<file path="src/rtl/ssd_scan_ctrl.sv">
// Multiplexed seven-segment scan controller: double-buffered hex value, leading-zero
// blanking, per-digit decimal point and PWM brightness on common-anode digits.
module ssd_scan_ctrl #(
    parameter int NUM_DIGITS = 4,
    parameter int DIV_W      = 11,
    parameter int BRIGHT_W   = 3
) (
    input  logic                    x1,
    input  logic                    rst,
    input  logic [4*NUM_DIGITS-1:0] value,
    input  logic                    load,
    input  logic [NUM_DIGITS-1:0]   dp_en,
    input  logic                    blank_lz,
    input  logic [BRIGHT_W-1:0]     brightness,
    input  logic                    enable,
    output logic [NUM_DIGITS-1:0]   anodes,
    output logic [7:0]              SSD,
    output logic                    frame_done,
    output logic                    load_pending
);

    localparam int IDX_W = (NUM_DIGITS > 1) ? $clog2(NUM_DIGITS) : 1;
    localparam logic [IDX_W-1:0] LAST_IDX = IDX_W'(NUM_DIGITS - 1);

    logic [DIV_W-1:0]        slot_cnt;
    logic [IDX_W-1:0]        digit_idx;
    logic [4*NUM_DIGITS-1:0] shadow;
    logic [4*NUM_DIGITS-1:0] active;

    logic                    slot_tick;
    logic                    frame_wrap;
    logic [3:0]              cur_nibble;
    logic                    cur_dp;
    logic [NUM_DIGITS-1:0]   anode_sel;
    logic [IDX_W-1:0]        top_idx;
    logic                    blank_digit;
    logic                    pwm_lit;
    logic [6:0]              seg_code;

    function automatic logic [6:0] hex_to_seg(input logic [3:0] nib);
        logic [6:0] seg;
        case (nib)
            4'h0:    seg = 7'h40;
            4'h1:    seg = 7'h79;
            4'h2:    seg = 7'h24;
            4'h3:    seg = 7'h30;
            4'h4:    seg = 7'h19;
            4'h5:    seg = 7'h12;
            4'h6:    seg = 7'h02;
            4'h7:    seg = 7'h78;
            4'h8:    seg = 7'h00;
            4'h9:    seg = 7'h10;
            4'hA:    seg = 7'h08;
            4'hB:    seg = 7'h03;
            4'hC:    seg = 7'h46;
            4'hD:    seg = 7'h21;
            4'hE:    seg = 7'h06;
            default: seg = 7'h0E;
        endcase
        return seg;
    endfunction

    assign slot_tick  = (slot_cnt == '1);
    assign frame_wrap = slot_tick && (digit_idx == LAST_IDX);

    always_ff @(posedge x1 or posedge rst) begin
        if (rst) begin
            slot_cnt  <= '0;
            digit_idx <= '0;
        end else begin
            slot_cnt <= slot_cnt + 1'b1;
            if (slot_tick) begin
                if (digit_idx == LAST_IDX) begin
                    digit_idx <= '0;
                end else begin
                    digit_idx <= digit_idx + 1'b1;
                end
            end
        end
    end

    // A load on the wrap cycle commits the previous shadow first; the new value then waits a frame.
    always_ff @(posedge x1 or posedge rst) begin
        if (rst) begin
            shadow       <= '0;
            active       <= '0;
            load_pending <= 1'b0;
            frame_done   <= 1'b0;
        end else begin
            frame_done <= frame_wrap;
            if (frame_wrap && load_pending) begin
                active       <= shadow;
                load_pending <= 1'b0;
            end
            if (load) begin
                shadow       <= value;
                load_pending <= 1'b1;
            end
        end
    end

    always_comb begin
        cur_nibble = 4'h0;
        cur_dp     = 1'b0;
        anode_sel  = '1;
        top_idx    = '0;
        for (int i = 0; i < NUM_DIGITS; i++) begin
            if (digit_idx == IDX_W'(i)) begin
                cur_nibble   = active[4*i +: 4];
                cur_dp       = dp_en[i];
                anode_sel[i] = 1'b0;
            end
            if (active[4*i +: 4] != 4'h0) begin
                top_idx = IDX_W'(i);
            end
        end
    end

    // top_idx is 0 for an all-zero value, so digit 0 can never satisfy the blanking test.
    assign blank_digit = blank_lz && (digit_idx > top_idx);
    assign pwm_lit     = enable &&
                         ((brightness == '1) || (slot_cnt[DIV_W-1 -: BRIGHT_W] < brightness));
    assign seg_code    = blank_digit ? 7'h7F : hex_to_seg(cur_nibble);

    always_ff @(posedge x1 or posedge rst) begin
        if (rst) begin
            anodes <= '1;
            SSD    <= 8'hFF;
        end else if (pwm_lit) begin
            anodes <= anode_sel;
            SSD    <= {~cur_dp, seg_code};
        end else begin
            anodes <= '1;
            SSD    <= 8'hFF;
        end
    end

endmodule

</file>
<file path="config.mk">
export PLATFORM = asap7
export DESIGN_NAME = ssd_scan_ctrl
export DESIGN_NICKNAME = d
export VERILOG_FILES = /design/src/rtl/ssd_scan_ctrl.sv
export SDC_FILE = /design/constraint.sdc
export NUM_CORES = 1
export LEC_CHECK = 0
export BUFFER_PORTS_ARGS = -buffer_cell BUFx4_ASAP7_75t_R
export CAP_MARGIN = 15
export CELL_PAD_IN_SITES_DETAIL_PLACEMENT = 0
export CELL_PAD_IN_SITES_GLOBAL_PLACEMENT = 2
export CORE_MARGIN = 1.2
export CORE_UTILIZATION = 41
export CORNER = TC
export DETAILED_ROUTE_END_ITERATION = 12
export PLACE_DENSITY_LB_ADDON = 0.2
export SLEW_MARGIN = 15
export SYNTH_ARGS = -nofsm -noshare
export SYNTH_HDL_FRONTEND = slang
export SYNTH_SLANG_ARGS = --single-unit
</file>
<file path="constraint.sdc">
# times in ps, capacitances in fF
create_clock -name x1 -period 430 [get_ports x1]
set_input_delay 64.5 -clock x1 [delete_from_list [all_inputs] [get_ports x1]]
set_output_delay 64.5 -clock x1 [all_outputs]
set_load 10 [all_outputs]
</file>
After elaboration in Yosys (flattened, before gate mapping)
Memory sizes are Yosys's and may differ from the RTL's.
Index checks and enable logic that the tools add are counted.
{ "classes": {"n_reduce_logical": 10, "n_mux": 21, "order_cmp": 2, "multipliers": 0, "eq_ne": 5, "n_shift": 0, "bitwise": 1, "addsub": 2, "div_mod_pow": 0} }
{ "op_table": {"columns": ["cell", "count"], "rows": [
  ["$mux 4", 5],
  ["$reduce_bool 4->1", 3],
  ["$add 11x1->11 const B", 1],
  ["$eq 11x11->1 const B", 1],
  ["$mux 1", 11],
  ["$mux 8", 1],
  ["$mux 7", 1],
  ["$mux 2", 3],
  ["$eq 2x2->1 const B", 2],
  ["$logic_and 1x1->1", 4],
  ["$eq 3x3->1 const B", 1],
  ["$lt 3x3->1", 1],
  ["$add 2x1->2 const B", 1],
  ["$eq 2x1->1 const B", 1],
  ["$gt 2x2->1", 1],
  ["$logic_not 2->1", 1],
  ["$reduce_bool 2->1", 1],
  ["$logic_or 1x1->1", 1],
  ["$not 1->1", 1]
]} }
{ "word_totals": {"romBits": 112, "out_inout_bits": 14, "elab_cells": 50, "ff_bits": 59, "in_bits": 28, "ram_bits": 0, "n_memories": 1, "latchBits": 0} }
{ "memory_table": {"columns": ["memory", "depth", "width", "rd", "rd_ports_with_merged_regs", "write_ports", "line", "rtl"], "rows": [
  ["(name not given)", 16, 7, 1, 0, 0, "42", "case (nib)"]
]} }

Longest topological paths before layout
Gate-level depths: netlist of run 1.
{ "logic_depth": {"ltp_word": 8, "depth_mapped": 6, "depth_no_buf": 5} }

Worst setup path before layout of run 1
OpenSTA, ideal clock, no wires.
{ "synth_timing": {"path_kind": "register to register", "startpoint": "reg slot_cnt[0]", "endpoint": "reg active[8]", "t_arrival_ps": 295.0, "path_buffers": 1, "period_less_slack_ps": 319.0, "path_slack_ps": 111.0, "path_stages_with_launch": 7, "required_ps": 406.0, "setup_time_ps": 24.0, "path_cell_list": "DFFASRHQNx1 -> OR5x1 -> OR4x1 -> OR4x2 -> BUFx6f -> AND2x2 -> AOI21x1"} }
{ "synth_between": {"elab_chain_len": 3} }
{ "synth_lines": {"columns": ["element", "line", "rtl"], "rows": [
  ["from (decl)", "25", "logic [DIV_W-1:0] slot_cnt;"],
  ["from (signal assigned)", "71", "slot_cnt <= slot_cnt + 1'b1;"],
  ["$eq 11x11->1", "63", "assign slot_tick = (slot_cnt == '1);"],
  ["$logic_and 1x1->1", "64", "assign frame_wrap = slot_tick && (digit_idx == LAST_IDX);"],
  ["$logic_and 1x1->1", "91", "if (frame_wrap && load_pending) begin"],
  ["to (signal assigned)", "92", "active <= shadow;"],
  ["to (decl)", "28", "logic [4*NUM_DIGITS-1:0] active;"]
]} }
No other way between the ends.
A chain may end at the register's enable or synchronous reset.

Final worst setup path of run 1
{ "layout_timing": {"startpoint": "reg slot_cnt[0]", "endpoint": "reg active[0]"} }
Same word-level chain as after synthesis.

==> flow_summary.toml, run 1 <==
[clocking]
clock-sinks = 59
cts_tree = "done"
insertion_delay_ps = 62
cts_buffers = 9
cts_hold_buf = 0
postCtsSetupBuffers = 0
cts.clk_slew.worst_paths_ps = 31
cts_resized = 0
htreeDepth = 3
clockBufferDepth = 2
clock-root-buffer = "BUFx2"

[worst_setup_path]
critPathRequiredTime_ps = 471
cp_slowest_stage_delay_ps = 81
cp-start-kind = "flop"
reg2reg_slack_ps = 91
crit_fanout = 16
slowest_stage = "DFFASRHQNx1"
critPathKind = "flop to flop"
reg2reg_depth = 5
path_cells = "OR5x1 > OR4x1 > OR4x2 > AND2x2 > AOI21x1"
cp.arrival_ps = 381
crit_path_end_kind = "flop"
r2r-end = "active[0]"
r2r_start = "slot_cnt[0]"

[hold_path]
hold_end = "load_pending"
whs_path_depth = 2
hp-start = "load"
min_path_type = "input pin to flop"

[run]
cap_violations = 0

[synth]
yosysSeqAreaShare = 0.511
yosysUniqueCellTypes = 32
yosysWarnings = 1
yosys_most_used_dff = "DFFASRHQNx1"
async_flop_share = 1.00
synth_area_per_cell_um2 = 0.163
synth-seq-cells = 59
syn_inst = 269
syn_area_um2 = 43.8

[layout]
antennaDiodeCount = 0
fin_nets = 401
syn_to_final_growth_pct = 22.8
instances_no_fill = 452
drive_gt1_frac = 0.397

[detailed_routing]
drt-initial-drc-count = 57
ant_nets = 0
routedWlPerCell_um = 1.54
vias = 2678
drc = 0
drt-total-wl_um = 696
m2Wirelength_um = 312
wl_m4_um = 40
viasPerCell = 5.92
first_pass_iters = 2
wl_m3_um = 317

[timing]
fin_crit_ps = 339
rsz0062_at_grt = "no"
fin_setup_tns_ps = 0
setup_viol = 0
fin_crit_sh = 0.789
relSlewSlack = 0.614
timing.hold.ws_ps = 25.7
max_freq_ghz = 2.95
drv_slew = 0
finalHoldViolations = 0
fin_skew_ps = 5.33
worst_pin_slew_ps = 124

[pwr]
power.density_cell_area_mw_per_mm2 = 5070
leakage_nw = 41.0
p_total_w = 0.000273
peakVddDrop_uv = 1520

[placed_design]
dp_hpwl_um = 531
port_buffers = 41
place_inst = 436
gp_congestion = 0.515

[die]
ios = 42
die_area_um2 = 162
core_um2 = 102
rows = 37
start_util = 0.427
fp.dieW_um = 12.7
die_h_um = 12.7

[global_routing]
track_usage = 0.0560
grt_start_max_net_pins = 39
grt_pass1_vias = 2521
grt-ovfl-total = 0
grt_pass1_wl_mm = 1.18

[outcome]
status = "complete, no violations"
[flip-flops by register name, indices dropped and copies added, names as in the netlist]
signal / cells
digit_idx: 2
shadow: 16
load_pending: 1
slot_cnt: 11
SSD: 8
anodes: 4
active: 16
frame_done: 1
[layer usage]
metal | part of all wire | GRT usage | vias to the layer above
M6 | 0 | 0 | 0
M3 | 0.46 | 0.0994 | 85
M1 | - | - | 1076
M5 | 0.037 | 0.0288 | 0
M4 | 0.057 | 0.0192 | 24
M2 | 0.45 | 0.131 | 1493
M7 | 0 | 0 | -
[cell families (layout without fill, tap and decap cells)]
group / Yosys count / count (layout) / share of synthesized area
and+or+nand+nor: 86 / 86 / 0.177
AOI/OAI and AO/OA: 79 / 79 / 0.232
DFF: 59 / 59 / 0.511
buffers and inverters: 34 / 85 / 0.0433
xor gates and xnor gates: 9 / 9 / 0.0330
adders and majority gates: 1 / 1 / 0.00300
other: 1 / 59 / 0.000999
[worst max-delay path: cells and delay by family (launching register included)]
family          cells  cell delay, ps
compound gates      1              12
flops               1              81
simple gates        4             222
[Yosys cell counts (6+ instances only)]
cell type / number / area share
BUFx2: 8 / 0.013
AOI211x1: 6 / 0.024
XOR2x2: 7 / 0.026
INVx1: 24 / 0.024
NAND2x1: 26 / 0.052
AO21x1: 7 / 0.014
AND2x2: 31 / 0.062
OA21x2: 22 / 0.051
OA211x2: 10 / 0.027
DFFASRHQNx1: 59 / 0.51
AO211x2: 7 / 0.037
OR3x1: 11 / 0.022
AOI21x1: 16 / 0.043
[placed cells by master, fill, tap and decap left out, types with 3 or more instances in the layout]
cell type and instances:
AND2x2 31, AND4x1 5, AO211x2 7, AO21x1 7, AO221x1 5, AOI211x1 6
AOI21x1 16, BUFx10 3, BUFx2 11, BUFx3 4, BUFx4 41, DFFASRHQNx1 59
INVx1 23, NAND2x1 26, NOR2x1 3, OA211x2 10, OA21x2 22, OAI21x1 3
OR2x2 4, OR3x1 11, TIEHIx1 59, XOR2x2 7
[through the flow]
step	util	setup WS, ps	cell area (µm²)
CTS	0.525	90.6	53.8
floorplan	-	111	46.3
detailed placement	0.509	95.0	52.2
finish	0.525	90.8	53.8
global route	0.525	80.8	53.8
global placement	0.509	98.7	52.2
[report_power, final]
part           internal [W]  leakage (nW)  switching, W
clock network     0.0000565          1.88     0.0000585
logic             0.0000151          29.2     0.0000191
registers          0.000119          9.94    0.00000423
[worst max-delay path by stage]
stage / start / endpoint / slack (ps) / depth (start not counted)
2_1_floorplan: slot_cnt[0] / active[8] / 111 / 6
3_3_place_gp: slot_cnt[0] / active[3] / 99 / 5
3_5_place_dp: slot_cnt[0] / active[6] / 95 / 5
4_1_cts: slot_cnt[0] / active[6] / 91 / 5
5_1_grt: slot_cnt[0] / active[2] / 81 / 5
6_report: slot_cnt[0] / active[0] / 91 / 5
[final cells by class]
type	instances	area, µm²
tie	59	2.58
fill	563	48.7
clock buffer	14	1.41
inverter	24	1.06
sequential	59	22.4
multi-input combinational	175	19.5
clock inverter	2	0.175
timing repair buffer	45	4.53
tap	74	2.16
Note: power is estimated with default switching activity, not from simulation.
==> inputs of run 2 (changes only) <==
ABC_AREA = 1   (was default)
clock period = 330 ps   (was 430 ps; I/O delays follow)
==> run 2 against run 1 <==
Design area increased by 10%. Sequential share of layout area decreased by 3.8 points. Cell count increased by 13%. Global-route usage decreased by 0.14 points. Clock skew decreased by 1.6 ps. First-iteration DRC count decreased by 46%. Synthesized area increased by 12%. Via count increased by 4.9%. Register-to-register slack got worse by 70 ps. Hold slack got worse by 12 ps. Count of clock-buffer cells in the layout decreased by 1. Critical path depth increased by 4. Critical endpoint is now SSD[0]. Largest power group is now the clock network.
==> flow_summary.toml, run 2 <==
[pwr]
swShare = 0.289
p_seq_frac = 0.423
p_int_w = 0.000264
power.density_cell_area_mw_per_mm2 = 6270
combPwrFrac = 0.131
netSwitchingPower_w = 0.000107
leakage_nw = 43.1
peakVddDrop_uv = 2290
p_clk_frac = 0.446

[timing]
timing.hold.ws_ps = 14.2
setup_viol = 0
fin_crit_sh = 0.936
worst_pin_slew_ps = 119
fin_setup_tns_ps = 0
max_freq_ghz = 3.24
fin_crit_ps = 309
rsz0062_at_grt = "no"
setup_slack_ps = 21.3
drv_slew = 0
relSlewSlack = 0.627
finalHoldViolations = 0
fin_skew_ps = 3.72

[detailed_routing]
viasPerCell = 5.49
drc = 0
first_pass_iters = 3
wl_m3_um = 325
ant_nets = 0
drt-total-wl_um = 716
drt-initial-drc-count = 31
routedWlPerCell_um = 1.40
m2Wirelength_um = 321
wl_m4_um = 42
vias = 2809

[hold_path]
min_path_type = "input pin to flop"
whs_path_depth = 2
hold_end = "shadow[1]"
hp-start = "value[1]"

[global_routing]
grt_pass1_vias = 2819
grt_pass1_wl_mm = 1.27
track_usage = 0.0546
grt-ovfl-total = 0
grt_start_max_net_pins = 39

[synth]
synth_top_area_share = 0.457
yosys_most_used_dff = "DFFASRHQNx1"
synth-seq-cells = 59
yosysWarnings = 1
async_flop_share = 1.00
synth_simple_gate_area_share = 0.275
synthXorXnorAreaFrac = 0.0361
yosysMostFrequentCell = "DFFASRHQNx1"
yosysTopAreaCell = "DFFASRHQNx1"
yosysUniqueCellTypes = 31
synth_commonest_cells = "DFFASRHQNx1 (59), INVx1 (57), NAND2x1 (44)"
yosysSeqAreaShare = 0.457
synthAdderAreaFrac = 0.00268
synth_compound_area_frac = 0.145
synth_comb_area_leader = "simple AND/OR/NAND/NOR gates"
synthTopCellsByArea = "DFFASRHQNx1 (46%), NAND2x1 (7.9%), NOR2x1 (6.3%)"
synth_area_per_cell_um2 = 0.151
syn_area_um2 = 48.9
syn_inst = 325

[clocking]
clock-sinks = 59
clockBufferDepth = 2
clock-root-buffer = "BUFx4"
cts_buffers = 9
postCtsSetupBuffers = 0
cts_resized = 0
insertion_delay_ps = 60
cts_hold_buf = 0
cts.clk_slew.worst_paths_ps = 20
cts_tree = "done"
htreeDepth = 3

[worst_setup_path]
r2r_start = "digit_idx[0]"
r2r-end = "SSD[0]"
cp_slowest_stage_delay_ps = 92
crit_fanout = 7
reg2reg_depth = 9
reg2reg_slack_ps = 21
path_cells = "INVx2 > NOR2x1 > AOI22x1 > NAND2x2 > INVx1 > NAND2x1 > OAI21x1 > NOR2x1 > NAND2x1"
cp-startpoint = "digit_idx[0]"
slowest_stage = "DFFASRHQNx1"
critPathRequiredTime_ps = 373
cp.arrival_ps = 352
cp-start-kind = "flop"
crit_path_end_kind = "flop"
critPathKind = "flop to flop"

[layout]
design_area_um2 = 59.2
regArea_um2 = 22.4
antennaDiodeCount = 0
drive_gt1_frac = 0.240
instances_no_fill = 512
top_regs = "active x16, shadow x16, slot_cnt x11"
fin_nets = 459
multi_input_area_um2 = 22.4
n_fill_cell = 629
syn_to_final_growth_pct = 21.0
final_cell_mix = "DFFASRHQNx1 (59), TIEHIx1 (59), INVx1 (56), BUFx4 (50), NAND2x1 (44)"

[run]
cap_violations = 0

[die]
die_area_um2 = 177
rows = 39
core_um2 = 114
ios = 42
die_h_um = 13.3
start_util = 0.428
fp.dieW_um = 13.3

[placed_design]
gp_congestion = 0.533
place_inst = 498
port_buffers = 41
place_area_um2 = 57.4
dp_hpwl_um = 564
pre_cts_ws_ps = 21.3

[outcome]
status = "complete, no violations"
run 2: layout make-up:
class | instances | share of cell area
repair buffers | 49 | 0.0845
clock buffers | 13 | 0.0278
inverters | 62 | 0.0478
flip-flops and latches | 59 | 0.378
multi-input cells | 191 | 0.379
clock inverters | 1 | 0.00123
well taps | 78 | 0.0384
tie cells | 59 | 0.0436
run 2: worst max-delay path, delay by kind of cell (launching register included):
kind | cells | cell delay (ps)
and+or+nand+nor | 5 | 100
buffers and inverters | 2 | 44
DFF | 1 | 92
AOI/OAI and AO/OA | 2 | 54
run 2: how the worst max path moves through the flow:
stage          slack [ps]      to  depth (start not counted)
6_report               21  SSD[0]                          9
5_1_grt                 7  SSD[0]                          9
4_1_cts                22  SSD[0]                          7
3_5_place_dp           21  SSD[3]                          7
3_3_place_gp           23  SSD[3]                          7
2_1_floorplan          35  SSD[0]                          1
run 2: kinds of logic (layout without fill, tap and decap cells):
group                      after synthesis  in the layout
DFF                                     59             59
and+or+nand+nor                        114            114
AOI/OAI and AO/OA                       65             65
adders and majority gates                1              1
buffers and inverters                   74            125
xor gates and xnor gates                11             11
other                                    1             59
run 2: through the flow:
stage	utilization	total power (W)
after global routing	0.518	0.000386
after global placement	0.503	0.000210
after detailed placement	0.503	0.000210
after floorplan	-	0.000195
after CTS	0.518	0.000374
final	0.518	0.000371
run 2: routing by layer:
metal | part of all wire | vias to the layer above | GRT usage
M6 | 0 | 0 | 0
M7 | 0 | - | 0
M2 | 0.45 | 1555 | 0.127
M1 | - | 1147 | -
M5 | 0.038 | 0 | 0.0258
M4 | 0.059 | 25 | 0.0200
M3 | 0.45 | 82 | 0.0981
run 2: power by group through the flow:
stage | logic, W | registers, W | clock network (W)
after CTS | 0.0000489 | 0.000157 | 0.000169
after global placement | 0.0000486 | 0.000161 | 0
after floorplan | 0.0000344 | 0.000161 | 0
after global routing | 0.0000516 | 0.000157 | 0.000177
after detailed placement | 0.0000488 | 0.000161 | 0
final | 0.0000486 | 0.000157 | 0.000165
